Note: the PDK is modified. The flow below ran on ASAP7 with modified .lib files, in which the cells' delays, pin capacitances and power were randomly rescaled. The results are therefore not those of the original ASAP7. The other PDK files (.lef, .gds, wire RC) are unchanged.

--- src/rtl/rr_grant_sequencer_pkg.sv ---
// Shared types and sizes for the four-requester round-robin grant sequencer.
// Optional hold timeout is compiled in with ARB_TIMEOUT_EN.
package rr_grant_sequencer_pkg;

    localparam int NUM_REQ = 4;
    localparam int IDX_W   = 2;
    localparam int HOLD_W  = 8;

    typedef enum logic {
        IDLE  = 1'b0,
        GRANT = 1'b1
    } arb_state_e;

    function automatic logic [NUM_REQ-1:0] idx_to_onehot(input logic [IDX_W-1:0] idx);
        return NUM_REQ'(1) << idx;
    endfunction

endpackage

--- src/rtl/rr_grant_sequencer_if.sv ---
// Request/grant bundle between the requesting agents (master) and the arbiter (slave).
interface rr_grant_sequencer_if;
    import rr_grant_sequencer_pkg::*;

    logic               enable_n;
    logic [NUM_REQ-1:0] req;
    logic [NUM_REQ-1:0] gnt;
    logic [IDX_W-1:0]   gnt_idx;
    logic               gnt_valid;

    modport master (
        output enable_n,
        output req,
        input  gnt,
        input  gnt_idx,
        input  gnt_valid
    );

    modport slave (
        input  enable_n,
        input  req,
        output gnt,
        output gnt_idx,
        output gnt_valid
    );

endinterface

--- src/rtl/rr_grant_sequencer_pick4.sv ---
// Combinational 4-way rotating priority picker: first set request at or after ptr_i, wrapping.
module rr_pick4
    import rr_grant_sequencer_pkg::*;
(
    input  logic [NUM_REQ-1:0] req_i,
    input  logic [IDX_W-1:0]   ptr_i,
    output logic [IDX_W-1:0]   idx_o,
    output logic               valid_o
);

    logic [IDX_W-1:0] cand;

    // Scanning from the farthest offset down lets the closest candidate to ptr_i win last.
    always_comb begin
        idx_o = '0;
        cand  = '0;
        for (int k = NUM_REQ - 1; k >= 0; k--) begin
            cand = ptr_i + IDX_W'(k);
            if (req_i[cand]) begin
                idx_o = cand;
            end
        end
    end

    assign valid_o = |req_i;

endmodule

--- src/rtl/rr_grant_sequencer.sv ---
// Round-robin arbiter owning the grant index; one-hot grant is decoded from the registered index.
// Define ARB_TIMEOUT_EN to force release after MAX_HOLD consecutive grant cycles.
module rr_grant_sequencer
    import rr_grant_sequencer_pkg::*;
#(
    parameter int unsigned MAX_HOLD = 8
) (
    input  logic                 clk,
    input  logic                 rst_n,
    rr_grant_sequencer_if.slave  bus
);

    arb_state_e       state_q, state_d;
    logic [IDX_W-1:0] idx_q, idx_d;
    logic             valid_q, valid_d;
    logic [IDX_W-1:0] ptr_q, ptr_d;
    logic [IDX_W-1:0] pick_idx;
    logic             pick_valid;

    if (MAX_HOLD < 1 || MAX_HOLD > 255) begin : g_max_hold_out_of_range
    end

`ifdef ARB_TIMEOUT_EN
    localparam logic [HOLD_W-1:0] HOLD_LAST = HOLD_W'(MAX_HOLD - 1);
    logic [HOLD_W-1:0] hold_q, hold_d;
`endif

    rr_pick4 u_pick (
        .req_i   (bus.req),
        .ptr_i   (ptr_q),
        .idx_o   (pick_idx),
        .valid_o (pick_valid)
    );

    always_ff @(posedge clk or negedge rst_n) begin
        if (!rst_n) begin
            state_q <= IDLE;
            idx_q   <= '0;
            valid_q <= 1'b0;
            ptr_q   <= '0;
`ifdef ARB_TIMEOUT_EN
            hold_q  <= '0;
`endif
        end else begin
            state_q <= state_d;
            idx_q   <= idx_d;
            valid_q <= valid_d;
            ptr_q   <= ptr_d;
`ifdef ARB_TIMEOUT_EN
            hold_q  <= hold_d;
`endif
        end
    end

    // The pointer advances at grant time, so an abort or timeout never rewinds priority.
    always_comb begin
        state_d = state_q;
        idx_d   = idx_q;
        valid_d = valid_q;
        ptr_d   = ptr_q;
`ifdef ARB_TIMEOUT_EN
        hold_d  = hold_q;
`endif
        case (state_q)
            IDLE: begin
                idx_d   = '0;
                valid_d = 1'b0;
                if (!bus.enable_n && pick_valid) begin
                    state_d = GRANT;
                    idx_d   = pick_idx;
                    valid_d = 1'b1;
                    ptr_d   = pick_idx + IDX_W'(1);
`ifdef ARB_TIMEOUT_EN
                    hold_d  = '0;
`endif
                end
            end
            GRANT: begin
                if (bus.enable_n || !bus.req[idx_q]) begin
                    state_d = IDLE;
                    idx_d   = '0;
                    valid_d = 1'b0;
`ifdef ARB_TIMEOUT_EN
                end else if (hold_q == HOLD_LAST) begin
                    state_d = IDLE;
                    idx_d   = '0;
                    valid_d = 1'b0;
                end else begin
                    hold_d  = hold_q + HOLD_W'(1);
`endif
                end
            end
            default: begin
                state_d = IDLE;
                idx_d   = '0;
                valid_d = 1'b0;
            end
        endcase
    end

    assign bus.gnt       = valid_q ? idx_to_onehot(idx_q) : '0;
    assign bus.gnt_idx   = idx_q;
    assign bus.gnt_valid = valid_q;

endmodule
--- src/flat_wrapper.sv ---
// flat-port wrapper written by rule: the top's interface ports become plain ports
module rr_grant_sequencer_flat import rr_grant_sequencer_pkg::*;
#(
    parameter int unsigned MAX_HOLD = 8
)
  (clk, rst_n, bus_enable_n, bus_req, bus_gnt, bus_gnt_idx, bus_gnt_valid);
  rr_grant_sequencer_if bus_i ();
  input  logic clk;
  input  logic rst_n;
  input wire logic [$bits(bus_i.enable_n)-1:0] bus_enable_n;
  input wire logic [$bits(bus_i.req)-1:0] bus_req;
  output wire logic [$bits(bus_i.gnt)-1:0] bus_gnt;
  output wire logic [$bits(bus_i.gnt_idx)-1:0] bus_gnt_idx;
  output wire logic [$bits(bus_i.gnt_valid)-1:0] bus_gnt_valid;
  assign bus_i.enable_n = bus_enable_n;
  assign bus_i.req = bus_req;
  assign bus_gnt = bus_i.gnt;
  assign bus_gnt_idx = bus_i.gnt_idx;
  assign bus_gnt_valid = bus_i.gnt_valid;
  rr_grant_sequencer #(.MAX_HOLD(MAX_HOLD)) u_core (.clk(clk), .rst_n(rst_n), .bus(bus_i));
endmodule
--- config.mk ---
export PLATFORM = asap7
export DESIGN_NAME = rr_grant_sequencer_flat
export DESIGN_NICKNAME = d
export VERILOG_FILES = /design/src/rtl/rr_grant_sequencer_pkg.sv /design/src/rtl/rr_grant_sequencer_if.sv /design/src/rtl/rr_grant_sequencer_pick4.sv /design/src/rtl/rr_grant_sequencer.sv /design/src/flat_wrapper.sv
export SDC_FILE = /design/constraint.sdc
export NUM_CORES = 1
export LEC_CHECK = 0
export BUFFER_PORTS_ARGS = -buffer_cell BUFx2_ASAP7_75t_R
export CAP_MARGIN = 5
export CELL_PAD_IN_SITES_DETAIL_PLACEMENT = 1
export CELL_PAD_IN_SITES_GLOBAL_PLACEMENT = 2
export CORE_MARGIN = 1.5
export CORE_UTILIZATION = 34
export CORNER = TC
export DETAILED_ROUTE_END_ITERATION = 16
export GPL_ROUTABILITY_DRIVEN = 0
export GPL_TIMING_DRIVEN = 0
export PLACE_DENSITY_LB_ADDON = 0.1
export SYNTH_ARGS = -nofsm -noshare
export SYNTH_HDL_FRONTEND = slang
export SYNTH_SLANG_ARGS = --single-unit
export TC_NLDM_LIB_FILES = /design/modified/asap7sc7p5t_AO_RVT_TT_nldm_211120.lib /design/modified/asap7sc7p5t_INVBUF_RVT_TT_nldm_220122.lib /design/modified/asap7sc7p5t_OA_RVT_TT_nldm_211120.lib /design/modified/asap7sc7p5t_SIMPLE_RVT_TT_nldm_211120.lib /design/modified/asap7sc7p5t_SEQ_RVT_TT_nldm_220123.lib
--- constraint.sdc ---
# times in ps, capacitances in fF
create_clock -name clk -period 440 [get_ports clk]
set_input_delay 88 -clock clk [delete_from_list [all_inputs] [get_ports clk]]
set_output_delay 88 -clock clk [all_outputs]
set_load 1 [all_outputs]
--- asap7_excerpts/config.mk ---
# From asap7/config.mk (excerpt)
# The design's config.mk overrides what is set with ?=.
export DONT_USE_CELLS          = *x1p*_ASAP7* *xp*_ASAP7*
export DONT_USE_CELLS          += SDF* ICG*
export IO_PLACER_H             ?= M4
export IO_PLACER_V             ?= M5
export MIN_ROUTING_LAYER       ?= M2
export MIN_CLK_ROUTING_LAYER   ?= M4
export MAX_ROUTING_LAYER       ?= M7
--- asap7_excerpts/tech.lef ---
# From asap7/lef/asap7_tech_1x_201209.lef (excerpt)
LAYER M1
  TYPE ROUTING ;
  DIRECTION VERTICAL ;
  PITCH 0.036 ;
  WIDTH 0.018 ;
END M1
LAYER M2
  TYPE ROUTING ;
  DIRECTION HORIZONTAL ;
  WIDTH 0.018 ;
  PITCH 0.045 0.036 ;
END M2
LAYER M3
  TYPE ROUTING ;
  DIRECTION VERTICAL ;
  PITCH 0.036 ;
  WIDTH 0.018 ;
END M3
LAYER M4
  TYPE ROUTING ;
  DIRECTION HORIZONTAL ;
  PITCH 0.048 ;
  WIDTH 0.024 ;
END M4
LAYER M5
  TYPE ROUTING ;
  DIRECTION VERTICAL ;
  PITCH 0.048 ;
  WIDTH 0.024 ;
END M5
LAYER M6
  TYPE ROUTING ;
  DIRECTION HORIZONTAL ;
  PITCH 0.064 ;
  WIDTH 0.032 ;
END M6
LAYER M7
  TYPE ROUTING ;
  DIRECTION VERTICAL ;
  PITCH 0.064 ;
  WIDTH 0.032 ;
  TYPE ROUTING ;
  DIRECTION VERTICAL ;
END M7
# From asap7/lef/asap7sc7p5t_28_R_1x_220121a.lef (excerpt)
SITE asap7sc7p5t
  CLASS CORE ;
  SIZE 0.054 BY 0.270 ;
END asap7sc7p5t
--- asap7_excerpts/setRC.tcl ---
# From asap7/setRC.tcl (excerpt)
# Resistance in kohm and capacitance in fF, per um of wire. Final timing uses extracted values instead.
set_layer_rc -layer M2 -resistance 4.62311E-02 -capacitance 1.84542E-01
set_layer_rc -layer M3 -resistance 3.63251E-02 -capacitance 1.53955E-01
set_layer_rc -layer M4 -resistance 2.03083E-02 -capacitance 1.89434E-01
set_layer_rc -layer M5 -resistance 1.93005E-02 -capacitance 1.71593E-01
set_layer_rc -layer M6 -resistance 1.18619E-02 -capacitance 1.76146E-01
set_layer_rc -layer M7 -resistance 1.25311E-02 -capacitance 1.47030E-01
set_wire_rc -signal -resistance 3.23151E-02 -capacitance 1.73323E-01
set_wire_rc -clock -resistance 5.13971E-02 -capacitance 1.44549E-01
--- asap7_excerpts/modified/cells.lib ---
/* modified .lib: these are not the original PDK's values */
/* An excerpt, not the whole library; the values are the modified ones that the flow read. Cells:
   for some kinds of gate, the type with the most total area after synthesis (run 1). It also covers
   part of the worst setup path after layout (run 1). Some of that path's arcs have their delay
   table, with only the index points near the path's slews and loads. Further tables are examples,
   with their first few index points only. Units and nominal conditions, the same in each file, are
   given once. Everything else is left out. */
/* /design/modified/asap7sc7p5t_AO_RVT_TT_nldm_211120.lib (modified) */
library (asap7sc7p5t_AO_RVT_TT_nldm_211120) {
  delay_model : table_lookup;
  capacitive_load_unit (1,ff);
  leakage_power_unit : "1pW";
  time_unit : "1ps";
  voltage_unit : "1V";
  nom_voltage : 0.7;
  lu_table_template (delay_template_7x7_x1) {
    variable_1 : input_net_transition;
    variable_2 : total_output_net_capacitance;
  }
  cell (AO21x1_ASAP7_75t_R) {
    area : 0.08748;
    leakage_power () {
      value : 116.48;
    }
    pin (Y) {
      direction : output;
      function : "(A1 * A2) + (B)";
      max_capacitance : 46.08;
      timing () {
        related_pin : "A1";
        timing_sense : positive_unate;
        timing_type : combinational;
        cell_rise (delay_template_7x7_x1) {
          index_1 ("5, 10");
          index_2 ("0.72, 1.44");
          values ( \
            "12.7897, 15.2999", \
            "13.6395, 16.1486" \
          );
        }
      }
    }
    pin (A1) {
      direction : input;
      capacitance : 0.4337;
    }
    pin (A2) {
      direction : input;
      capacitance : 0.444616;
    }
    pin (B) {
      direction : input;
      capacitance : 0.445175;
    }
  }
}
/* /design/modified/asap7sc7p5t_INVBUF_RVT_TT_nldm_220122.lib (modified) */
library (asap7sc7p5t_INVBUF_RVT_TT_nldm_211120) {
  lu_table_template (delay_template_7x7_x1) {
    variable_1 : input_net_transition;
    variable_2 : total_output_net_capacitance;
  }
  cell (BUFx2_ASAP7_75t_R) {
    area : 0.0729;
    pin (Y) {
      direction : output;
      function : "A";
      max_capacitance : 92.16;
      timing () {
        related_pin : "A";
        timing_sense : positive_unate;
        timing_type : combinational;
        cell_rise (delay_template_7x7_x1) {
          index_1 ("5, 10, 20, 40");
          index_2 ("1.44, 2.88");
          values ( \
            "17.6533, 21.1095", \
            "19.5063, 22.89", \
            "22.8739, 26.2805", \
            "28.458, 31.9712" \
          );
        }
      }
    }
    pin (A) {
      direction : input;
      capacitance : 0.36331;
    }
  }
  cell (BUFx6f_ASAP7_75t_R) {
    area : 0.1458;
    leakage_power () {
      value : 331.51;
    }
    pin (Y) {
      direction : output;
      function : "A";
      max_capacitance : 184.32;
      timing () {
        related_pin : "A";
        timing_sense : positive_unate;
        timing_type : combinational;
        cell_fall (delay_template_7x7_x1) {
          index_1 ("10, 20");
          index_2 ("2.88, 5.76, 11.52");
          values ( \
            "18.2164, 20.5343, 24.4147", \
            "21.8982, 24.1833, 28.0641" \
          );
        }
      }
    }
    pin (A) {
      direction : input;
      capacitance : 0.817952;
    }
  }
  cell (INVx1_ASAP7_75t_R) {
    area : 0.04374;
    leakage_power () {
      value : 41.9502;
    }
    pin (Y) {
      direction : output;
      function : "!A";
      max_capacitance : 46.08;
      timing () {
        related_pin : "A";
        timing_sense : negative_unate;
        timing_type : combinational;
        cell_rise (delay_template_7x7_x1) {
          index_1 ("10, 20");
          index_2 ("0.72, 1.44");
          values ( \
            "8.35139, 11.1513", \
            "11.1295, 14.6579" \
          );
        }
      }
    }
    pin (A) {
      direction : input;
      capacitance : 0.409152;
    }
  }
}
/* /design/modified/asap7sc7p5t_OA_RVT_TT_nldm_211120.lib (modified) */
library (asap7sc7p5t_OA_RVT_TT_nldm_211120) {
  lu_table_template (delay_template_7x7_x1) {
    variable_1 : input_net_transition;
    variable_2 : total_output_net_capacitance;
  }
  power_lut_template (power_template_7x7_x1) {
    variable_1 : input_transition_time;
    variable_2 : total_output_net_capacitance;
  }
  cell (OA211x2_ASAP7_75t_R) {
    area : 0.11664;
    leakage_power () {
      value : 131.51;
    }
    pin (Y) {
      direction : output;
      function : "(A1 * B * C) + (A2 * B * C)";
      max_capacitance : 92.16;
      timing () {
        related_pin : "A1";
        timing_sense : positive_unate;
        timing_type : combinational;
        cell_rise (delay_template_7x7_x1) {
          index_1 ("5, 10, 20");
          index_2 ("1.44, 2.88");
          values ( \
            "22.4023, 25.9675", \
            "23.6022, 27.1719", \
            "26.2378, 29.7946" \
          );
        }
      }
      internal_power () {
        related_pin : "C";
        when : "(!A1 * A2 * B)";
        rise_power (power_template_7x7_x1) {
          index_1 ("5, 10, 20");
          index_2 ("1.44, 2.88, 5.76");
          values ( \
            "0.255431, 0.263822, 0.274541", \
            "0.252756, 0.261335, 0.272791", \
            "0.250851, 0.258772, 0.269539" \
          );
        }
      }
    }
    pin (A1) {
      direction : input;
      capacitance : 0.434402;
    }
    pin (A2) {
      direction : input;
      capacitance : 0.460048;
    }
    pin (B) {
      direction : input;
      capacitance : 0.350493;
    }
    pin (C) {
      direction : input;
      capacitance : 0.359964;
    }
  }
}
/* /design/modified/asap7sc7p5t_SIMPLE_RVT_TT_nldm_211120.lib (modified) */
library (asap7sc7p5t_SIMPLE_RVT_TT_nldm_211120) {
  lu_table_template (delay_template_7x7_x1) {
    variable_1 : input_net_transition;
    variable_2 : total_output_net_capacitance;
  }
  power_lut_template (power_template_7x7_x1) {
    variable_1 : input_transition_time;
    variable_2 : total_output_net_capacitance;
  }
  cell (AND3x1_ASAP7_75t_R) {
    area : 0.08748;
    leakage_power () {
      value : 80.608;
    }
    pin (Y) {
      direction : output;
      function : "(A * B * C)";
      max_capacitance : 46.08;
      timing () {
        related_pin : "C";
        timing_sense : positive_unate;
        timing_type : combinational;
        cell_rise (delay_template_7x7_x1) {
          index_1 ("10, 20");
          index_2 ("0.72, 1.44");
          values ( \
            "24.7701, 28.5872", \
            "26.5565, 30.3637" \
          );
        }
      }
    }
    pin (A) {
      direction : input;
      capacitance : 0.595653;
    }
    pin (B) {
      direction : input;
      capacitance : 0.558545;
    }
    pin (C) {
      direction : input;
      capacitance : 0.557813;
    }
  }
  cell (NAND2x1_ASAP7_75t_R) {
    area : 0.08748;
    leakage_power () {
      value : 107.658;
    }
    pin (Y) {
      direction : output;
      function : "(!A) + (!B)";
      max_capacitance : 46.08;
      timing () {
        related_pin : "A";
        timing_sense : negative_unate;
        timing_type : combinational;
        cell_rise (delay_template_7x7_x1) {
          index_1 ("5, 10");
          index_2 ("0.72, 1.44, 2.88");
          values ( \
            "12.6601, 16.2764, 23.3298", \
            "14.7528, 18.4879, 25.5178" \
          );
        }
      }
      internal_power () {
        related_pin : "B";
        rise_power (power_template_7x7_x1) {
          index_1 ("5, 10");
          index_2 ("0.72, 1.44, 2.88");
          values ( \
            "0.271453, 0.282251, 0.290997", \
            "0.260774, 0.269234, 0.27902" \
          );
        }
      }
    }
    pin (A) {
      direction : input;
      capacitance : 0.960478;
    }
    pin (B) {
      direction : input;
      capacitance : 0.960621;
    }
  }
  cell (NOR2x1_ASAP7_75t_R) {
    area : 0.08748;
    leakage_power () {
      value : 57.444;
    }
    pin (Y) {
      direction : output;
      function : "(!A * !B)";
      max_capacitance : 46.08;
      timing () {
        related_pin : "A";
        timing_sense : negative_unate;
        timing_type : combinational;
        cell_rise (delay_template_7x7_x1) {
          index_1 ("5, 10, 20");
          index_2 ("0.72, 1.44");
          values ( \
            "9.30614, 12.1194", \
            "10.8138, 13.6492", \
            "13.2076, 16.3627" \
          );
        }
      }
    }
    pin (A) {
      direction : input;
      capacitance : 0.881197;
    }
    pin (B) {
      direction : input;
      capacitance : 0.895118;
    }
  }
  cell (OR3x1_ASAP7_75t_R) {
    area : 0.08748;
    leakage_power () {
      value : 73.102;
    }
    pin (Y) {
      direction : output;
      function : "(A) + (B) + (C)";
      max_capacitance : 46.08;
      timing () {
        related_pin : "A";
        timing_sense : positive_unate;
        timing_type : combinational;
        cell_rise (delay_template_7x7_x1) {
          index_1 ("5, 10, 20");
          index_2 ("0.72, 1.44, 2.88");
          values ( \
            "12.3734, 15.2195, 20.6281", \
            "13.9318, 16.7725, 22.1896", \
            "16.6055, 19.4531, 24.8762" \
          );
        }
      }
    }
    pin (A) {
      direction : input;
      capacitance : 0.561934;
    }
    pin (B) {
      direction : input;
      capacitance : 0.525409;
    }
    pin (C) {
      direction : input;
      capacitance : 0.525681;
    }
  }
  cell (TIEHIx1_ASAP7_75t_R) {
    area : 0.04374;
    leakage_power () {
      value : 1.19249;
    }
    pin (H) {
      direction : output;
      function : "1";
    }
  }
  cell (XOR2x2_ASAP7_75t_R) {
    area : 0.16038;
    leakage_power () {
      value : 184.257;
    }
    pin (Y) {
      direction : output;
      function : "(A * !B) + (!A * B)";
      max_capacitance : 92.16;
      timing () {
        related_pin : "A";
        timing_sense : positive_unate;
        timing_type : combinational;
        when : "!B";
        cell_rise (delay_template_7x7_x1) {
          index_1 ("5, 10");
          index_2 ("1.44, 2.88");
          values ( \
            "15.2302, 17.8132", \
            "16.0278, 18.609" \
          );
        }
      }
    }
    pin (A) {
      direction : input;
      capacitance : 0.699836;
    }
    pin (B) {
      direction : input;
      capacitance : 0.738744;
    }
  }
}
/* /design/modified/asap7sc7p5t_SEQ_RVT_TT_nldm_220123.lib (modified) */
library (asap7sc7p5t_SEQ_RVT_TT_nldm_220123) {
  lu_table_template (delay_template_7x7) {
    variable_1 : input_net_transition;
    variable_2 : total_output_net_capacitance;
  }
  power_lut_template (passive_power_template_7x1) {
    variable_1 : input_transition_time;
  }
  cell (DFFASRHQNx1_ASAP7_75t_R) {
    area : 0.37908;
    leakage_power () {
      value : 213.531;
    }
    pin (QN) {
      direction : output;
      function : "IQN";
      max_capacitance : 46.08;
      timing () {
        related_pin : "CLK";
        timing_sense : non_unate;
        timing_type : rising_edge;
        cell_fall (delay_template_7x7) {
          index_1 ("5, 10, 20, 40");
          index_2 ("0.72, 1.44");
          values ( \
            "42.3762, 47.0877", \
            "43.7625, 48.4849", \
            "46.482, 51.2057", \
            "51.065, 55.7943" \
          );
        }
      }
    }
    pin (CLK) {
      direction : input;
      capacitance : 0.333287;
      internal_power () {
        when : "(!D * !RESETN * !SETN * !QN)";
        rise_power (passive_power_template_7x1) {
          index_1 ("5, 10");
          values ( \
            "0.38717, 0.382957" \
          );
        }
      }
    }
    pin (D) {
      direction : input;
      capacitance : 0.404409;
    }
    pin (RESETN) {
      direction : input;
      capacitance : 0.532649;
    }
    pin (SETN) {
      direction : input;
      capacitance : 0.777204;
    }
    ff (IQN,IQNN) {
      clear : "!SETN";
      clocked_on : "CLK";
      next_state : "!D";
      preset : "!RESETN";
    }
  }
}
Results with the modified .lib:
**Cells and area after synthesis (run 1), for the excerpt's cell types**

Instances and area:

| cell | number | area of all instances (µm²) |
|---|---|---|
| DFFASRHQNx1 | 6 | 2.274 |
| NAND2x1 | 7 | 0.612 |
| OA211x2 | 4 | 0.467 |
| INVx1 | 9 | 0.394 |
| AND3x1 | 4 | 0.350 |
| BUFx6f | 2 | 0.292 |
| AO21x1 | 3 | 0.262 |
| OR3x1 | 2 | 0.175 |
| XOR2x2 | 1 | 0.160 |
| NOR2x1 | 1 | 0.087 |
| BUFx2 | 1 | 0.073 |
| TIEHIx1 | 1 | 0.044 |
| types not in the excerpt (9) | 13 | 1.604 |
| all cells | 54 | 6.794 |

**Slew, load and delay along the final worst setup path (run 1)**

With extracted wires. A load is pins plus wire; the timer also models wire resistance, so a delay can differ from the table's value at that load.

- Kind: reg-to-output
- Clock arrival at the launching flip-flop: 34.7 ps

Arcs:

| cell | arc | transitions | input wire delay (ps) | slew at the input (ps) | load capacitance (fF) | cell delay (ps) |
|---|---|---|---|---|---|---|
| DFFASRHQNx1 | CLK to QN | rise to fall | 0.0 | 11.5 | 0.88 | 45.2 |
| BUFx6f | A to Y | fall to fall | 0.1 | 18.0 | 6.85 | 23.7 |
| INVx1 | A to Y | fall to rise | 0.9 | 14.0 | 1.00 | 10.6 |
| AND3x1 | C to Y | rise to rise | 0.1 | 12.5 | 0.39 | 23.5 |
| BUFx2 | A to Y | rise to rise | 0.0 | 10.4 | 1.19 | 19.0 |

- Arrival: 157.9 ps
- Data required time: 352.0 ps
- Setup slack: 194.1 ps

Results with the modified .lib:
==> reports/metrics.yaml, run 1 <==
outcome:
  status: "finished, final reports clean"
placed_design:
  dp_hpwl_um: 112.8
  dp.cells: 103
  port-buffer-count: 12
clocking:
  cts_made_buffers: 3
  clockBufferDepth: 2
  cts_setup_buffers: 0
  root_buffer: "BUFx2"
  cts_resized: 0
  htreeDepth: 1
  cts.sinks: 6
  cts_hold_buf: 0
  cts_tree: "done"
  clk_latency_ps: 35
  clk_pin_slew_worst_paths_ps: 12
route:
  avgRoutedWirePerCell_um: 1.311
  avgViaCountPerCell: 4.981
  first_pass_iters: 2
  vias: 528
  drc: 0
  drt_iter0_markers: 5
  totalWireLength_um: 139
  ant_nets: 0
floorplanning:
  io_pins: 14
  die_x_um: 7.470
  fp-row-count: 16
  coreArea_um2: 19.13
  dieArea_um2: 55.80
  start_util_pct: 35.52
  dieHeight_um: 7.470
grt:
  grt_max_degree: 10
  gr-total-overflow: 0
  grt_first_pass_wirelength_um: 235
  grt_pass1_vias: 539
  grt_usage_pct: 3.332
setup_path:
  cp-end-kind: "output pin"
  reg2reg_depth: 6
  worstSetupStartpointType: "register"
  worstReg2RegStart: "u_core.bus.gnt_idx[1]"
  cp.arrival_ps: 158
  path_max_fanout: 9
  rrSetupSlack_ps: 242
  required_ps: 352
  reg2reg_to: "u_core.bus.gnt_idx[1]"
  critPathKind: "register to output pin"
timing:
  post-route-period-util_pct: 55.88
  tightestPinTransition_ps: 45.30
  rsz0062_at_grt: "no"
  hold_violations: 0
  finalCriticalPeriod_ps: 245.9
  setup-tns-final_ps: 0
  slew_headroom_pct: 85.84
  fmax_ghz: 4.067
  skew_ps: 1.280
  finalSetupViolCount: 0
  maxSlewViolCount: 0
logic_synthesis:
  synth_seq_cells: 6
  synth_cells: 54
  yosys-top-cells-area: "DFFASRHQNx1 33%, NAND2x1 9.0%, OA211x2 6.9%, OA21x2 6.0%, INVx1 5.8%"
  syn_area_per_cell_um2: 0.1258
  synth_top_area_cell: "DFFASRHQNx1"
  ys_types: 21
  synth-seq-area-share_pct: 33.48
  synth_warnings: 1
  netlist_area_um2: 6.794
  netlist.area_leader.share_pct: 33.48
cells_and_area:
  area_growth_syn_to_layout_pct: 33.05
  final_nets: 83
  utilization_pct: 47.26
  final_cell_mix: "16 x BUFx2, 9 x INVx1, 7 x NAND2x1, 6 x DFFASRHQNx1, 6 x TIEHIx1"
  layout_commonest_cell: "BUFx2"
  nFillCells: 146
  num_antenna_cells: 0
  fin_cells: 106
  drive_above_1_share_pct: 44.59
worst_hold_path:
  hold_path_depth: 1
  min_from: "u_core.bus.gnt_valid"
  worstHoldPathType: "register to register"
  min_to: "u_core.bus.gnt_valid"
power:
  power_density_nw_per_um2: 10720
  p_leak_nw: 5.316
  power.total_mw: 0.09690
  vdd_ir_drop_max_mv: 2.098
job:
  maxCapViolCount: 0
area by class of cell:
| type | count | area, µm² | share of cell area, % |
|---|---|---|---|
| clock buffer | 3 | 0.2187 | 2.419 |
| inverter | 10 | 0.4811 | 5.323 |
| tap | 32 | 0.9331 | 10.32 |
| sequential | 6 | 2.274 | 25.16 |
| tie | 6 | 0.2624 | 2.903 |
| buffer | 4 | 0.4811 | 5.323 |
| multi-input combinational | 33 | 3.514 | 38.87 |
| timing repair buffer | 12 | 0.8748 | 9.677 |
worst max-delay path by stage:
| stage | startpoint | end | cells past startpoint | slack (ps) |
|---|---|---|---|---|
| 2_1_floorplan | bus_req[0] | u_core.bus.gnt_idx[1] | 6 | 207 |
| 3_3_place_gp | bus_req[2] | u_core.ptr_q[0] | 5 | 193 |
| 3_5_place_dp | bus_req[3] | u_core.ptr_q[0] | 5 | 194 |
| 4_1_cts | u_core.bus.gnt_idx[1] | bus_gnt[2] | 4 | 193 |
| 5_1_grt | u_core.bus.gnt_valid | bus_gnt[1] | 3 | 187 |
| 6_report | u_core.bus.gnt_idx[1] | bus_gnt[2] | 4 | 194 |
cell usage after synthesis, drive strengths merged:
master,n
OA21,4
AND3,4
AO21,4
OR4,2
BUF,4
OAI21,2
DFFASRHQN,6
OA211,4
NAND2,8
NAND3,1
INV,10
NOR2,1
XOR2,1
TIEHI,1
OR3,2
registers in the layout, indices dropped and copies added (netlist names):
signal and cells:
u_core.bus.gnt_idx 2, u_core.ptr_q 2, u_core.bus.gnt_valid 1, u_core.state_q 1
where the power goes:
| group | leakage (nW) | total (mW) | switching, mW | internal (mW) |
|---|---|---|---|---|
| Combinational | 4.39 | 0.0489 | 0.0176 | 0.0313 |
| Clock | 0.166 | 0.0156 | 0.00457 | 0.0110 |
| Sequential | 0.758 | 0.0324 | 0.00279 | 0.0296 |
| Total | 5.32 | 0.0969 | 0.0249 | 0.0720 |
critical path, cell delays in order, from the launching register on:
cell and delay [ps]:
DFFASRHQNx1 45, BUFx6f 24, INVx1 11, AND3x1 23, BUFx2 19
cells by family (layout without fill, tap and decap cells):
kind of cell           after synthesis  count (layout)  share of synthesized area, %
other                                1               6                        0.6438
AND/OR/NAND/NOR                     18              18                         27.68
buffers and inverters               14              29                         14.16
flip-flops                           6               6                         33.48
XOR/XNOR                             1               1                         2.361
AO/OA/AOI/OAI                       14              14                         21.67
metal layers:
metal	track usage (%)	vias to the layer above	wire (µm)
M6	0	0	0
M3	6.079	26	61
M5	2.946	0	13
M2	6.565	280	55
M4	0.8689	13	8
M7	0	-	0
M1	-	209	-
metrics by stage:
stage | cell area (µm²) | hold WS, ps | worst slack (ps)
CTS | 9.040 | 47.58 | 192.6
global route | 9.040 | 49.62 | 186.9
global placement | 8.821 | 47.24 | 192.8
detailed placement | 8.821 | 47.83 | 193.6
floorplan | 7.013 | 44.61 | 206.6
finish | 9.040 | 47.14 | 194.1
No activity file was read; power rests on OpenSTA's default activity.
==> run 2, diff against run 1 <==
--- a/config.mk
+++ b/config.mk
@@ -10,7 +10,7 @@
 export CELL_PAD_IN_SITES_DETAIL_PLACEMENT = 1
 export CELL_PAD_IN_SITES_GLOBAL_PLACEMENT = 2
 export CORE_MARGIN = 1.5
-export CORE_UTILIZATION = 34
+export CORE_UTILIZATION = 28
 export CORNER = TC
 export DETAILED_ROUTE_END_ITERATION = 16
 export GPL_ROUTABILITY_DRIVEN = 0
==> constraint.sdc (replaced) <==
# times in ps, capacitances in fF
create_clock -name clk -period 220 [get_ports clk]
set_input_delay 44 -clock clk [delete_from_list [all_inputs] [get_ports clk]]
set_output_delay 44 -clock clk [all_outputs]
set_load 1 [all_outputs]
Results with the modified .lib:
==> run 2 against run 1 <==
Compared with the run above: critical endpoint unchanged; highest routed layer unchanged; non-clock buffer count unchanged; cell count increased by 1.9%; critical path type unchanged; die area increased by 13%.
==> reports/metrics.yaml, run 2 (synthesis gave the netlist of run 1 again) <==
floorplanning:
  io_pins: 14  # unchanged
  coreArea_um2: 22.31  # +17%
  dieHeight_um: 7.925  # +6.1%
  start_util_pct: 30.46  # -5.1 points
  fp-row-count: 17  # +1
  die_x_um: 7.925  # +6.1%
  dieArea_um2: 62.81  # +13%
power:
  vdd_ir_drop_max_mv: 4.409  # +110%
  p_leak_nw: 5.316  # unchanged
  power_density_nw_per_um2: 21150  # +97%
  power.total_mw: 0.1925  # +99%
setup_path:
  cp-startpoint: "u_core.bus.gnt_idx[1]"
  worstReg2RegStart: "u_core.bus.gnt_idx[1]"
  worstSetupStartpointType: "register"
  cp.arrival_ps: 157  # about the same
  path_max_fanout: 9  # unchanged
  required_ps: 176  # -176 ps
  critPathKind: "register to output pin"
  cp-end-kind: "output pin"
clocking:
  cts_hold_buf: 0  # unchanged
  cts_resized: 0  # unchanged
  root_buffer: "BUFx2"
  clk_latency_ps: 34  # about the same
  cts_made_buffers: 3  # unchanged
  cts_setup_buffers: 0  # unchanged
  clk_pin_slew_worst_paths_ps: 10  # about the same
  htreeDepth: 1  # unchanged
  cts_tree: "done"
  cts.sinks: 6  # unchanged
  clockBufferDepth: 2  # unchanged
cells_and_area:
  fin_cells: 108  # +1.9%
  utilization_pct: 40.78  # -6.5 points
  area_growth_syn_to_layout_pct: 33.91
  final_nets: 83  # unchanged
  num_antenna_cells: 0  # unchanged
  nFillCells: 161  # +10%
  layout_commonest_cell: "BUFx2"
  drive_above_1_share_pct: 44.59  # unchanged
  stdcell_area_um2: 9.098  # +0.65%
  final_cell_mix: "16 x BUFx2, 9 x INVx1, 7 x NAND2x1, 6 x DFFASRHQNx1, 6 x TIEHIx1"
worst_hold_path:
  worstHoldPathType: "primary input to asynchronous set/reset pin"
route:
  avgViaCountPerCell: 4.685  # -5.9%
  drc: 0  # unchanged
  vias: 506  # -4.2%
  totalWireLength_um: 135  # -2.9%
  ant_nets: 0  # unchanged
  drt_iter0_markers: 6  # +1
  first_pass_iters: 2  # unchanged
  avgRoutedWirePerCell_um: 1.250  # -4.7%
job:
  maxCapViolCount: 0  # unchanged
placed_design:
  dp.cells: 105  # +1.9%
  place_ws_ps: 15.73  # -177.9 ps
  placed_area_um2: 8.879  # +0.66%
  dp_hpwl_um: 114.3  # +1.3%
  port-buffer-count: 12  # unchanged
timing:
  hold_violations: 0  # unchanged
  slew_headroom_pct: 85.97  # +0.13 points
  finalCriticalPeriod_ps: 200.6
  worst_slack_ps: 19.43  # -174.7 ps
  post-route-period-util_pct: 91.17
  tightestPinTransition_ps: 44.88  # -0.4194 ps
  skew_ps: 1.079  # -0.2013 ps
  fmax_ghz: 4.986
  rsz0062_at_grt: "no"
  holdWs_ps: 7.975  # -39.16 ps
  setup-tns-final_ps: 0  # unchanged
  finalSetupViolCount: 0  # unchanged
  maxSlewViolCount: 0  # unchanged
grt:
  grt_max_degree: 10  # unchanged
  gr-total-overflow: 0  # unchanged
  grt_pass1_vias: 556  # +3.2%
  grt_usage_pct: 2.928  # -0.40 points
  grt_first_pass_wirelength_um: 222  # -5.5%
outcome:
  status: "finished, final reports clean"
-- run 2: cell counts in the layout (fill, tap and decap cells not counted) --
No cell type changed its count.
-- run 2: layout make-up --
type | count | area, µm² | share of cell area, %
sequential | 6 | 2.274 | 25.00
inverter | 10 | 0.4811 | 5.288
tap | 34 | 0.9914 | 10.90
timing repair buffer | 12 | 0.8748 | 9.615
tie | 6 | 0.2624 | 2.885
buffer | 4 | 0.4811 | 5.288
clock buffer | 3 | 0.2187 | 2.404
multi-input combinational | 33 | 3.514 | 38.62
-- run 2: path summary, 6_finish.rpt --
kind | endpoint | cells after the start | slack (ps)
worst max-delay path | bus_gnt[2] | 4 | 19
max in group asynchronous | u_core.bus.gnt_idx[0] | 1 | 200
min in group clk | u_core.bus.gnt_idx[0] | 3 | 44
worst max register to register | u_core.bus.gnt_idx[1] | 6 | 22
worst min register to register | u_core.bus.gnt_valid | 1 | 48
worst min-delay path | u_core.ptr_q[0] | 1 | 8
-- run 2: power breakdown --
group	total (mW)	switching [mW]	internal, mW
clock	0.0301	0.00816	0.0219
sequential	0.0645	0.00514	0.0593
combinational	0.0979	0.0352	0.0626
-- run 2: routing by layer --
layer  GRT usage [%]  up-vias  part of all wire, %  routed length [µm]
M6                 0        0                    0                   0
M1                 -      209                    -                   -
M3             5.173       19                   41                  56
M4            0.8191       13                  4.4                   6
M7                 0        -                    0                   0
M2             6.171      265                   44                  59
M5             2.290        0                  8.9                  12
-- run 2: worst max-delay path, cell delays in order, from the launching register on --
cell and delay [ps]:
DFFASRHQNx1 45, BUFx6f 24, INVx1 11, AND3x1 24
BUFx2 19
==> run 3, diff against run 2 <==
--- a/config.mk
+++ b/config.mk
@@ -15,6 +15,7 @@
 export DETAILED_ROUTE_END_ITERATION = 16
 export GPL_ROUTABILITY_DRIVEN = 0
 export GPL_TIMING_DRIVEN = 0
+export HOLD_SLACK_MARGIN = 8.0
 export PLACE_DENSITY_LB_ADDON = 0.1
 export SYNTH_ARGS = -nofsm -noshare
 export SYNTH_HDL_FRONTEND = slang
Results with the modified .lib:
==> run 3 against run 2 <==
Compared with the run above: count of clock-buffer cells in the layout is the same; die area is the same; setup slack is essentially flat; critical path type unchanged; critical endpoint unchanged; largest cell class unchanged.
==> reports/metrics.yaml, run 3 (synthesis gave the netlist of run 1 again) <==
outcome:
  status: "finished, final reports clean"
cells_and_area:
  fin_cells: 109  # +0.93%
  multi_input_area_um2: 3.514  # unchanged
  area_growth_syn_to_layout_pct: 34.98
  final_cell_mix: "17 x BUFx2, 9 x INVx1, 7 x NAND2x1, 6 x DFFASRHQNx1, 6 x TIEHIx1"
  nFillCells: 161  # unchanged
  final_nets: 84  # +1.2%
  seqCellArea_um2: 2.274  # unchanged
  layout_commonest_cell: "BUFx2"
  num_antenna_cells: 0  # unchanged
  drive_above_1_share_pct: 45.33  # +0.74 points
timing:
  slew_headroom_pct: 85.99  # about the same
  rsz0062_at_grt: "no"
  tightestPinTransition_ps: 44.83  # -0.05161 ps
  post-route-period-util_pct: 91.19  # about the same
  maxSlewViolCount: 0  # unchanged
  finalSetupViolCount: 0  # unchanged
  fmax_ghz: 4.985  # about the same
  skew_ps: 1.079  # unchanged
  finalCriticalPeriod_ps: 200.6  # +0.03710 ps
  holdWs_ps: 23.24  # +15.27 ps
  hold_violations: 0  # unchanged
  setup-tns-final_ps: 0  # unchanged
setup_path:
  worstSetupStartpointType: "register"
  required_ps: 176  # about the same
  cp-end-kind: "output pin"
  path_max_fanout: 9  # unchanged
  cp.arrival_ps: 157  # about the same
  worstReg2RegStart: "u_core.bus.gnt_idx[1]"
  critPathKind: "register to output pin"
  cp-startpoint: "u_core.bus.gnt_idx[1]"
clocking:
  htreeDepth: 1  # unchanged
  clockBufferDepth: 2  # unchanged
  root_buffer: "BUFx2"
  cts_made_buffers: 3  # unchanged
  cts_tree: "done"
  cts.sinks: 6  # unchanged
  cts_setup_buffers: 0  # unchanged
  clk_pin_slew_worst_paths_ps: 10  # about the same
  clk_latency_ps: 34  # about the same
route:
  totalWireLength_um: 135  # unchanged
  avgViaCountPerCell: 4.633  # -1.1%
  vias: 505  # -0.20%
  avgRoutedWirePerCell_um: 1.239  # -0.92%
  drt_iter0_markers: 6  # unchanged
  ant_nets: 0  # unchanged
  drc: 0  # unchanged
  first_pass_iters: 2  # unchanged
grt:
  grt_first_pass_wirelength_um: 224  # +0.90%
  grt_max_degree: 10  # unchanged
  grt_pass1_vias: 562  # +1.1%
  gr-total-overflow: 0  # unchanged
  grt_usage_pct: 2.952  # +0.024 points
placed_design:
  dp.cells: 105  # unchanged
  dp_hpwl_um: 114.3  # unchanged
  port-buffer-count: 12  # unchanged
floorplanning:
  coreArea_um2: 22.31  # unchanged
  fp-row-count: 17  # unchanged
  dieArea_um2: 62.81  # unchanged
  start_util_pct: 30.46  # unchanged
  io_pins: 14  # unchanged
  dieHeight_um: 7.925  # unchanged
  die_x_um: 7.925  # unchanged
power:
  power.total_mw: 0.1929  # +0.21%
  p_leak_nw: 5.371  # +1.0%
  vdd_ir_drop_max_mv: 4.416  # +0.15%
  power_density_nw_per_um2: 21030  # -0.59%
worst_hold_path:
  worstHoldPathType: "primary input to asynchronous set/reset pin"
job:
  maxCapViolCount: 0  # unchanged
run 3: changes by cell type in the layout (fill, tap and decap cells not counted):
cell / before / now
BUFx2: 16 / 17
run 3: report_power, final:
group          switching [mW]  internal, mW  total [mW]
clock                 0.00816        0.0219      0.0301
sequential            0.00514        0.0593      0.0645
combinational          0.0353        0.0630      0.0983
run 3: path summary, 6_finish.rpt:
| path | depth (start not counted) | end | slack (ps) |
|---|---|---|---|
| setup / recovery | 4 | bus_gnt[2] | 19 |
| hold / removal | 2 | u_core.ptr_q[0] | 23 |
| setup reg to reg | 6 | u_core.bus.gnt_idx[1] | 22 |
| hold reg to reg | 1 | u_core.bus.gnt_valid | 48 |
| max in group asynchronous | 2 | u_core.bus.gnt_idx[0] | 185 |
| min in group clk | 3 | u_core.bus.gnt_idx[0] | 44 |
run 3: layer usage:
| layer | wire [µm] | GRT usage, % | up-vias | part of all wire, % |
|---|---|---|---|---|
| M7 | 0 | 0 | - | 0 |
| M6 | 0 | 0 | 0 | 0 |
| M5 | 12 | 2.290 | 0 | 8.9 |
| M4 | 6 | 0.8874 | 13 | 4.4 |
| M3 | 55 | 5.277 | 17 | 41 |
| M2 | 61 | 6.111 | 264 | 45 |
| M1 | - | - | 211 | - |
run 3: per-stage QoR:
| stage | utilization [%] | setup slack (ps) | area, µm² |
|---|---|---|---|
| finish | 41.11 | 19.39 | 9.171 |
| global route | 41.11 | 13.12 | 9.171 |
| CTS | 41.11 | 18.00 | 9.171 |
| detailed placement | 39.80 | 15.73 | 8.879 |
| global placement | 39.80 | 16.91 | 8.879 |
| floorplan | - | 28.72 | 7.013 |
run 3: repair_timing:
action / 4_1_cts / 5_1_grt
hold endpoints to repair: 6 / 0
gates resized for setup: 0 / 0
hold buffers: 1 / 0
run 3: area by class of cell:
class	count	share of cell area [%]
Clock buffer	3	2.385
Inverter	10	5.246
Timing Repair Buffer	13	10.33
Tie cell	6	2.862
Sequential cell	6	24.80
Multi-Input combinational cell	33	38.31
Buffer	4	5.246
Tap cell	34	10.81
run 3: critical path, stage by stage (launching register included):
cell and delay, ps:
DFFASRHQNx1 45, BUFx6f 24, INVx1 11, AND3x1 24, BUFx2 19
